**config.mk**
```make
export PLATFORM = ihp-sg13g2
export DESIGN_NAME = mem_master
export DESIGN_NICKNAME = d
export VERILOG_FILES = /design/src/rtl/mem_pkg.sv /design/src/rtl/mem_lane_align.sv /design/src/rtl/mem_master.sv
export SDC_FILE = /design/constraint.sdc
export NUM_CORES = 1
export LEC_CHECK = 0
export BUFFER_PORTS_ARGS = -buffer_cell sg13g2_buf_2
export CAP_MARGIN = 0
export CORE_ASPECT_RATIO = 0.75
export CORE_UTILIZATION = 40
export DETAILED_ROUTE_END_ITERATION = 10
export PLACE_DENSITY = 0.65
export SLEW_MARGIN = 20
export SYNTH_ARGS = -nofsm -noshare
export SYNTH_HDL_FRONTEND = slang
export SYNTH_SLANG_ARGS = --single-unit
```
**constraint.sdc**
```tcl
create_clock -name clk -period 1.8 [get_ports clk]
set_input_delay 0.18 -clock clk [delete_from_list [all_inputs] [get_ports clk]]
set_output_delay 0.18 -clock clk [all_outputs]
set_load 0.03 [all_outputs]
```
**src/rtl/mem_pkg.sv**
```systemverilog
// rtl/mem_pkg.sv - shared encodings and helpers for the data-memory master
package mem_pkg;

    localparam int LANE_W = 8;

    typedef enum logic [1:0] {
        SZ_B = 2'b00,
        SZ_H = 2'b01,
        SZ_W = 2'b10,
        SZ_D = 2'b11
    } size_e;

    typedef enum logic [1:0] {
        IDLE = 2'b00,
        RD   = 2'b01,
        WR   = 2'b10,
        RESP = 2'b11
    } state_e;

    // Natural alignment: the low log2(bytes) address bits must be clear.
    function automatic logic misaligned(input logic [1:0] size, input logic [2:0] offset);
        logic r;
        case (size)
            SZ_H:    r = offset[0];
            SZ_W:    r = |offset[1:0];
            SZ_D:    r = |offset[2:0];
            default: r = 1'b0;
        endcase
        return r;
    endfunction

endpackage

```
**src/rtl/mem_lane_align.sv**
```systemverilog
// rtl/mem_lane_align.sv - byte-lane extract/extend for loads and merge for stores
module mem_lane_align
    import mem_pkg::*;
#(
    parameter int N = 64
) (
    input  logic [N-1:0] i_word,
    input  logic [N-1:0] i_wdata,
    input  logic [2:0]   i_offset,
    input  logic [1:0]   i_size,
    input  logic         i_signed,
    output logic [N-1:0] o_rdata,
    output logic [N-1:0] o_merged
);

    function automatic logic [N-1:0] extract(input logic [N-1:0] word, input logic [2:0] off,
                                             input logic [1:0] size, input logic sgn);
        logic [N-1:0] sh;
        logic [N-1:0] r;
        sh = word >> (int'(off) * LANE_W);
        case (size)
            SZ_B:    r = {{(N-8){sgn & sh[7]}}, sh[7:0]};
            SZ_H:    r = {{(N-16){sgn & sh[15]}}, sh[15:0]};
            SZ_W:    r = {{(N-32){sgn & sh[31]}}, sh[31:0]};
            default: r = sh;
        endcase
        return r;
    endfunction

    function automatic logic [N-1:0] merge(input logic [N-1:0] word, input logic [N-1:0] wdata,
                                           input logic [2:0] off, input logic [1:0] size);
        logic [N-1:0] mask;
        case (size)
            SZ_B:    mask = {{(N-8){1'b0}}, {8{1'b1}}};
            SZ_H:    mask = {{(N-16){1'b0}}, {16{1'b1}}};
            SZ_W:    mask = {{(N-32){1'b0}}, {32{1'b1}}};
            default: mask = {N{1'b1}};
        endcase
        mask = mask << (int'(off) * LANE_W);
        return (word & ~mask) | ((wdata << (int'(off) * LANE_W)) & mask);
    endfunction

    assign o_rdata  = extract(i_word, i_offset, i_size, i_signed);
    assign o_merged = merge(i_word, i_wdata, i_offset, i_size);

endmodule

```
**src/rtl/mem_master.sv**
```systemverilog
// rtl/mem_master.sv - load/store initiator with read-modify-write for sub-doubleword stores
module mem_master
    import mem_pkg::*;
#(
    parameter int n        = 64,
    parameter int log2Size = 10
) (
    input  logic         clk,
    input  logic         rst_n,
    input  logic         reqValid,
    output logic         reqReady,
    input  logic         reqWr,
    input  logic [1:0]   reqSize,
    input  logic         reqSigned,
    input  logic [n-1:0] reqAddr,
    input  logic [n-1:0] reqWData,
    output logic         respValid,
    output logic         respErr,
    output logic [n-1:0] respRData,
    output logic [n-1:0] memAddress,
    output logic [n-1:0] memDataIn,
    output logic         memRead,
    output logic         memWr,
    input  logic [n-1:0] memDataOut
);

    state_e         r_state;
    logic           r_wr;
    logic [1:0]     r_size;
    logic           r_signed;
    logic [2:0]     r_offset;
    logic [n-1:0]   r_wdata;
    logic           r_req_ready;
    logic           r_resp_valid;
    logic           r_resp_err;
    logic [n-1:0]   r_resp_rdata;
    logic [n-1:0]   r_mem_addr;
    logic [n-1:0]   r_mem_data_in;
    logic           r_mem_read;
    logic           r_mem_wr;

    logic [log2Size-1:0] w_index;
    logic                w_oor;
    logic                w_err;
    logic [n-1:0]        w_rdata;
    logic [n-1:0]        w_merged;

    assign w_index = reqAddr[log2Size+2:3];
    assign w_oor   = |reqAddr[n-1:log2Size+3];
    assign w_err   = w_oor | misaligned(reqSize, reqAddr[2:0]);

    // Fed straight from memDataOut: the RD-cycle read is folded into the next registered output.
    mem_lane_align #(.N(n)) u_align (
        .i_word   (memDataOut),
        .i_wdata  (r_wdata),
        .i_offset (r_offset),
        .i_size   (r_size),
        .i_signed (r_signed),
        .o_rdata  (w_rdata),
        .o_merged (w_merged)
    );

    always_ff @(posedge clk or negedge rst_n) begin
        if (!rst_n) begin
            r_state       <= IDLE;
            r_wr          <= 1'b0;
            r_size        <= SZ_B;
            r_signed      <= 1'b0;
            r_offset      <= '0;
            r_wdata       <= '0;
            r_req_ready   <= 1'b1;
            r_resp_valid  <= 1'b0;
            r_resp_err    <= 1'b0;
            r_resp_rdata  <= '0;
            r_mem_addr    <= '0;
            r_mem_data_in <= '0;
            r_mem_read    <= 1'b0;
            r_mem_wr      <= 1'b0;
        end else begin
            case (r_state)
                IDLE: begin
                    if (reqValid && r_req_ready) begin
                        r_wr        <= reqWr;
                        r_size      <= reqSize;
                        r_signed    <= reqSigned;
                        r_offset    <= reqAddr[2:0];
                        r_wdata     <= reqWData;
                        r_req_ready <= 1'b0;
                        if (w_err) begin
                            r_state      <= RESP;
                            r_resp_valid <= 1'b1;
                            r_resp_err   <= 1'b1;
                            r_resp_rdata <= '0;
                        end else if (reqWr && reqSize == SZ_D) begin
                            r_state       <= WR;
                            r_mem_wr      <= 1'b1;
                            r_mem_addr    <= {{(n-log2Size){1'b0}}, w_index};
                            r_mem_data_in <= reqWData;
                        end else begin
                            r_state    <= RD;
                            r_mem_read <= 1'b1;
                            r_mem_addr <= {{(n-log2Size){1'b0}}, w_index};
                        end
                    end
                end
                RD: begin
                    r_mem_read <= 1'b0;
                    if (r_wr) begin
                        r_state       <= WR;
                        r_mem_wr      <= 1'b1;
                        r_mem_data_in <= w_merged;
                    end else begin
                        r_state      <= RESP;
                        r_mem_addr   <= '0;
                        r_resp_valid <= 1'b1;
                        r_resp_rdata <= w_rdata;
                    end
                end
                WR: begin
                    r_state       <= RESP;
                    r_mem_wr      <= 1'b0;
                    r_mem_addr    <= '0;
                    r_mem_data_in <= '0;
                    r_resp_valid  <= 1'b1;
                    r_resp_rdata  <= '0;
                end
                default: begin
                    r_state      <= IDLE;
                    r_resp_valid <= 1'b0;
                    r_resp_err   <= 1'b0;
                    r_resp_rdata <= '0;
                    r_req_ready  <= 1'b1;
                end
            endcase
        end
    end

    assign reqReady   = r_req_ready;
    assign respValid  = r_resp_valid;
    assign respErr    = r_resp_err;
    assign respRData  = r_resp_rdata;
    assign memAddress = r_mem_addr;
    assign memDataIn  = r_mem_data_in;
    assign memRead    = r_mem_read;
    assign memWr      = r_mem_wr;

endmodule

```
==> flow_summary.json, run 1 <==
{
  "synth.cell_area_um2": 26050,
  "die_w_um": 329.7,
  "powerDensity_nw_per_um2": 951.8,
  "place_ws_ns": -0.01782,
  "numPortBuffers": 341,
  "comb_power_share_pct": 50.1,
  "p_clk_share_pct": 14.0,
  "grt_pass1_vias": 13310,
  "cap_viol_max_count": 0,
  "crit_arrival_ns": 1.83,
  "yosysWarnings": 1,
  "grt_max_degree": 9,
  "r2r_slack_ns": 0.10,
  "wl_per_cell_um": 42.15,
  "endpoint_kind": "flop",
  "grt_overflow": 0,
  "synth-seq-area-share_pct": 40.63,
  "ir_drop_mv": 10.73,
  "fin_crit_sh_pct": 94.44,
  "place.gp.congestion": 0.5895,
  "fill_cells": 3765,
  "clk_path_buf_depth": 3,
  "wl_metal3_mm": 40.71,
  "path_clk_slew_ns": 0.03,
  "worstReg2RegStart": "r_offset[2]$_DFFE_PN0P_",
  "drt_iter0_drc": 871,
  "grt_use_total_pct": 12.07,
  "hp-class": "input port to flop",
  "dr_wl_metal4_mm": 3.456,
  "dp_hpwl_mm": 69.27,
  "final_common_cell": "buf_2",
  "min_from": "reqValid",
  "rsz0062_at_grt": "no",
  "maxSlewHeadroom_pct": 86.84,
  "slowest_stage": "dfrbpq_1",
  "crit_type": "flop to flop",
  "worst_slew_pin_slew_ns": 0.3301,
  "numCtsBuffers": 32,
  "tapCellCount": 0,
  "n_antenna_cell": 0,
  "drive_above_1_share_pct": 23.52,
  "wl_metal2_mm": 36.32,
  "ys_types": 32,
  "final_cell_mix": "379 x buf_2, 296 x mux2_1, 215 x dfrbpq_1",
  "initial_utilization_pct": 40.38,
  "crit_chain": "buf_2 > nand2b_1 > nor2_1 > buf_1 > a22oi_1 > and2_1 > o21ai_1 > mux2_1",
  "drt-total-wl_mm": 81.01,
  "setup_ws_ns": 0.1002,
  "fin_skew_ns": 0.008619,
  "hold_ws_ns": 0.1237,
  "finalSetupViolCount": 0,
  "drt_pass1_iterations": 5,
  "die_h_um": 256.0,
  "rows": 58,
  "insertion_delay_ns": 0.26,
  "drcViolationCount": 0,
  "cts.repair_timing.setup_buffer_count": 0,
  "critPathLaunchType": "flop",
  "p_int_w": 0.01903,
  "syn_inst": 1477,
  "timing.fmax_ghz": 0.5883,
  "nets": 2122,
  "seqPwrFrac_pct": 35.9,
  "cts_tree": "done",
  "worstPathRequired_ns": 1.93,
  "antenna_found_initial": 0,
  "grt_pass1_wl_mm": 111.8,
  "p_leak_nw": 2294,
  "switching_power_w": 0.01042,
  "area_growth_pct": 18.81,
  "hold_buffers": 0,
  "core_area_um2": 64510,
  "dieArea_um2": 84390,
  "io_pins": 396,
  "slowest_delay_ns": 0.34,
  "maxSlewViolCount": 0,
  "ys_seq_elements": 216,
  "htreeDepth": 2,
  "cp_max_fo": 8,
  "p_sw_share_pct": 35.37,
  "ant_nets": 0,
  "power_w": 0.02945,
  "avgViaCountPerCell": 6.616,
  "avgSynthCellArea_um2": 17.64,
  "startpoint": "r_offset[2]$_DFFE_PN0P_",
  "drv_fanout": 0,
  "final-hold-violation-count": 0,
  "cts.sinks": 216,
  "vias": 12720,
  "cts-root-buf": "buf_16",
  "status": "finished clean",
  "placed_cells": 1889,
  "stdcell_count": 1922,
  "finalCriticalPeriod_ns": 1.700
}
cell families (layout without fill, tap and decap cells):
kind of cell / count (synthesis) / count (layout) / share of synthesized area, %
compound gates: 338 / 338 / 13.12
simple gates: 330 / 330 / 11.11
mux: 329 / 329 / 25.45
buf+inv: 262 / 654 / 9.606
flops: 216 / 216 / 40.63
other cells: 1 / 54 / 0.02787
xor+xnor: 1 / 1 / 0.05573
sequential cells by signal, indices dropped and copies added, names as in the netlist:
| signal | flops |
|---|---|
| memAddress | 10 |
| memDataIn | 64 |
| memRead | 1 |
| memWr | 1 |
| r_offset | 3 |
| r_signed | 1 |
| r_size | 2 |
| r_state | 2 |
| r_wdata | 64 |
| r_wr | 1 |
| reqReady | 1 |
| respErr | 1 |
| respRData | 64 |
| respValid | 1 |
path summary, 6_finish.rpt:
check                                                  to  depth (start not counted)
worst max-delay path            memDataIn[33]$_DFFE_PN0P_                          8
worst min-delay path                 reqReady$_DFFE_PN1P_                          3
worst max register to register  memDataIn[33]$_DFFE_PN0P_                          8
worst min register to register  respRData[19]$_DFFE_PN0P_                          1
max in group asynchronous         r_wdata[31]$_DFFE_PN0P_                          4
min in group asynchronous        respRData[6]$_DFFE_PN0P_                          1
worst max-delay path: cells and delay by family, from the launching register on:
kind,cells,cell delay (ns)
AO/OA/AOI/OAI,2,0.35
buffers and inverters,2,0.40
flip-flops,1,0.34
multiplexers,1,0.15
AND/OR/NAND/NOR,3,0.33
routing by layer:
layer,vias up,track usage [%],share of wire (%)
Metal5,-,0.1351,0.64
Metal1,6216,-,-
Metal3,491,22.24,50
Metal4,38,0.3226,4.3
Metal2,5970,25.75,45
per-stage QoR:
stage / TNS [ns] / utilization (%) / instance area [um^2]
3_5_place_dp: -0.05651 / 45.65 / 29450
4_1_cts: 0 / 47.97 / 30940
5_1_grt: 0 / 47.97 / 30950
6_report: 0 / 47.97 / 30950
2_1_floorplan: 0 / - / 26430
3_3_place_gp: 0 / 45.65 / 29450
area by class of cell:
class	count	area, um^2	area share [%]
sequential	216	10580	34.20
tie	54	391.9	1.266
clock buffer	33	1497	4.837
timing repair buffer	594	5367	17.34
multi-input combinational	998	12960	41.87
inverter	27	150.6	0.4866
power by group through the flow:
stage | Clock (W) | Combinational, W | Sequential, W
6_report | 0.00412 | 0.0148 | 0.0106
5_1_grt | 0.00430 | 0.0156 | 0.0107
4_1_cts | 0.00413 | 0.0145 | 0.0105
3_5_place_dp | 0 | 0.0145 | 0.0106
3_3_place_gp | 0 | 0.0143 | 0.0106
2_1_floorplan | 0 | 0.00989 | 0.0110
synth_stat cells:
cell	n	share of area [%]
mux2_1	296	21
dfrbpq_1	216	41
o21ai_1	150	5.2
buf_1	148	4.1
nand2_1	132	3.7
a21oi_1	70	2.4
a22oi_1	54	2.2
buf_2	52	1.8
a21o_1	51	2.5
nand2b_1	34	1.2
mux4_1	33	4.8
and2_1	31	1.1
inv_1	25	0.52
nand3_1	23	0.80
nor3_1	23	0.80
nor2_1	22	0.61
buf_4	19	1.1
nor2b_1	19	0.66
or2_1	16	0.56
a221oi_1	13	0.72
nor4_2	10	0.84
buf_8	9	0.82
buf_16	7	1.2
nand4_1	6	0.25
nor4_1	6	0.25
nand3b_1	4	0.20
inv_2	2	0.056
or3_1	2	0.098
and3_1	1	0.049
or4_1	1	0.056
tielo	1	0.028
xnor2_1	1	0.056
timing repair:
action	in CTS	in global routing
resized for setup	0	1
hold endpoints to repair	0	0
endpoints found under the setup margin	0	19
No activity file was read; power rests on OpenSTA's default activity.
==> inputs of run 2 (changes only) <==
--- a/config.mk
+++ b/config.mk
@@ -5,12 +5,13 @@
 export SDC_FILE = /design/constraint.sdc
 export NUM_CORES = 1
 export LEC_CHECK = 0
+export ABC_AREA = 1
 export BUFFER_PORTS_ARGS = -buffer_cell sg13g2_buf_2
 export CAP_MARGIN = 0
 export CORE_ASPECT_RATIO = 0.75
 export CORE_UTILIZATION = 40
 export DETAILED_ROUTE_END_ITERATION = 10
-export PLACE_DENSITY = 0.65
+export PLACE_DENSITY = 0.64
 export SLEW_MARGIN = 20
 export SYNTH_ARGS = -nofsm -noshare
 export SYNTH_HDL_FRONTEND = slang
==> flow_summary.json, run 2 <==
{
  "status": "finished clean",
  "crit_chain": "buf_1 > buf_1 > a21oi_1 > a21oi_1 > buf_1 > inv_4 > nand3_1 > nand2_1 > nand2_1 > nand2_1 > nand2_1",
  "ys_seq_elements": 216,
  "slowest_stage": "dfrbpq_1",
  "maxSlewHeadroom_pct": 82.51,
  "p_sw_share_pct": 40.80,
  "ant_nets": 0,
  "switching_power_w": 0.01197,
  "synth_flop_cell": "dfrbpq_1",
  "seqPwrFrac_pct": 36.1,
  "startpoint": "r_offset[1]$_DFFE_PN0P_",
  "grt_max_degree": 9,
  "timing.fmax_ghz": 0.5946,
  "synth.cell_area_um2": 27530,
  "grt_use_total_pct": 12.05,
  "synth-seq-area-share_pct": 38.44,
  "initial_utilization_pct": 40.82,
  "insertion_delay_ns": 0.26,
  "synthTopCellsByArea": "dfrbpq_1 38%, nand2_1 18%, o21ai_1 5.7%, nand3_1 5.6%, a21oi_1 4.5%",
  "finalSetupViolCount": 0,
  "powerDensity_nw_per_um2": 910.6,
  "p_int_w": 0.01736,
  "comb_power_share_pct": 49.8,
  "worstReg2RegStart": "r_offset[1]$_DFFE_PN0P_",
  "fin_skew_ns": 0.008776,
  "die_h_um": 262.2,
  "rows": 59,
  "crit_type": "flop to flop",
  "p_leak_nw": 2362,
  "cap_viol_max_count": 0,
  "core_area_um2": 67440,
  "antenna_found_initial": 0,
  "maxSlewViolCount": 0,
  "path_common_cell": "nand2_1",
  "final-hold-violation-count": 0,
  "io_pins": 396,
  "area_growth_pct": 16.99,
  "syn_inst": 2079,
  "endpoint_kind": "flop",
  "place.gp.congestion": 0.6026,
  "worst_slew_pin_slew_ns": 0.4384,
  "clk_path_buf_depth": 3,
  "power_w": 0.02933,
  "ir_drop_mv": 23.61,
  "die_w_um": 337.9,
  "worstPathRequired_ns": 1.94,
  "nets": 2804,
  "critPathLaunchType": "flop",
  "hold_ws_ns": 0.09913,
  "wl_per_cell_um": 32.63,
  "hold_buffers": 0,
  "final_cell_mix": "694 x nand2_1, 372 x buf_2, 253 x buf_1",
  "yosysWarnings": 1,
  "vias": 15300,
  "drt-total-wl_mm": 84.98,
  "yosys.area.top_type_share_pct": 38.44,
  "fin_crit_sh_pct": 93.44,
  "final_common_cell": "nand2_1",
  "synth_most_common_cell": "nand2_1",
  "htreeDepth": 2,
  "dieArea_um2": 88600,
  "cts_tree": "done",
  "grt_overflow": 0,
  "drcViolationCount": 0,
  "drt_iter0_drc": 995,
  "drive_above_1_share_pct": 21.62,
  "dp_hpwl_mm": 73.07,
  "crit_arrival_ns": 1.82,
  "numCtsBuffers": 32,
  "avgSynthCellArea_um2": 13.24,
  "cts-root-buf": "buf_16",
  "rsz0062_at_grt": "no",
  "drv_fanout": 0,
  "n_antenna_cell": 0,
  "path_clk_slew_ns": 0.03,
  "drt_pass1_iterations": 5,
  "cts.sinks": 216,
  "r2r_slack_ns": 0.12,
  "ys_types": 30,
  "synth_commonest_cells": "694 x nand2_1, 216 x dfrbpq_1, 172 x o21ai_1",
  "min_from": "reqAddr[8]",
  "cp_max_fo": 8,
  "grt_pass1_vias": 15810,
  "setup_tns_ns": 0,
  "numPortBuffers": 341,
  "finalCriticalPeriod_ns": 1.682,
  "synth_top_area_cell": "dfrbpq_1",
  "tapCellCount": 0,
  "grt_pass1_wl_mm": 120.7,
  "slowest_delay_ns": 0.29,
  "hp-class": "input port to flop",
  "p_clk_share_pct": 14.2,
  "avgViaCountPerCell": 5.874
}
run 2: changes by cell type after synthesis, moves of 57 or more:
cell     delta
buf_1      -57
nand2_2   +107
nand2_1   +562
a21oi_1    +68
nand3_1   +147
nor2_1     +85
mux2_1    -248
inv_1      +61
run 2: repair_timing:
item	CTS	global route
gates resized for setup	0	2
endpoints found under the hold margin	0	0
setup buffers	0	0
setup endpoints to repair	0	7
run 2: area by class of cell:
type,count,area [um^2]
Clock buffer,33,1497
Fill cell,4212,35240
Inverter,95,593.3
Multi-Input combinational cell,1551,13360
Sequential cell,216,10580
Tie cell,54,391.9
Timing Repair Buffer,655,5777
run 2: power by group through the flow:
stage / clock (W) / combinational, W / sequential (W)
6_report: 0.00416 / 0.0146 / 0.0106
5_1_grt: 0.00434 / 0.0159 / 0.0108
4_1_cts: 0.00417 / 0.0143 / 0.0106
3_5_place_dp: 0 / 0.0143 / 0.0106
3_3_place_gp: 0 / 0.0141 / 0.0106
2_1_floorplan: 0 / 0.00999 / 0.0113
run 2: path summary, 6_finish.rpt:
| check | to | depth (start not counted) |
|---|---|---|
| worst max-delay path | memDataIn[47]$_DFFE_PN0P_ | 11 |
| worst min-delay path | memAddress[5]$_DFFE_PN0P_ | 3 |
| worst max register to register | memDataIn[47]$_DFFE_PN0P_ | 11 |
| worst min register to register | memDataIn[23]$_DFFE_PN0P_ | 2 |
| max in group asynchronous | respRData[12]$_DFFE_PN0P_ | 3 |
| min in group asynchronous | respRData[29]$_DFFE_PN0P_ | 2 |
run 2: kinds of logic (layout without fill, tap and decap cells):
kind of cell | after synthesis | count (layout) | share of synthesized area (%)
buf+inv | 311 | 783 | 13.00
flops | 216 | 216 | 38.44
compound gates | 343 | 343 | 11.57
simple gates | 1160 | 1160 | 33.80
other cells | 1 | 54 | 0.02637
mux | 48 | 48 | 3.164
run 2: through the flow:
| step | worst slack, ns | instance area (um^2) | instances | utilization [%] |
|---|---|---|---|---|
| 2_1_floorplan | 0.5526 | 27910 | 2132 | - |
| 3_3_place_gp | 0.1165 | 30700 | 2571 | 45.53 |
| 3_5_place_dp | 0.1091 | 30700 | 2571 | 45.53 |
| 4_1_cts | 0.09304 | 32200 | 2604 | 47.75 |
| 5_1_grt | 0.01846 | 32200 | 2604 | 47.75 |
| 6_report | 0.1182 | 32200 | 2604 | 47.75 |
run 2: routing by layer:
layer	up-vias	part of all wire [%]	track usage, %	routed length (um)
Metal5	-	0.36	0.1012	308
Metal2	6983	43	24.28	36240
Metal3	488	53	23.45	45220
Metal4	26	3.8	0.2848	3209
Metal1	7799	-	-	-
run 2: worst max-delay path, delay by kind of cell (launching register included):
kind,cells,cell delay [ns]
flops,1,0.29
simple gates,5,0.41
buf+inv,4,0.66
compound gates,2,0.20
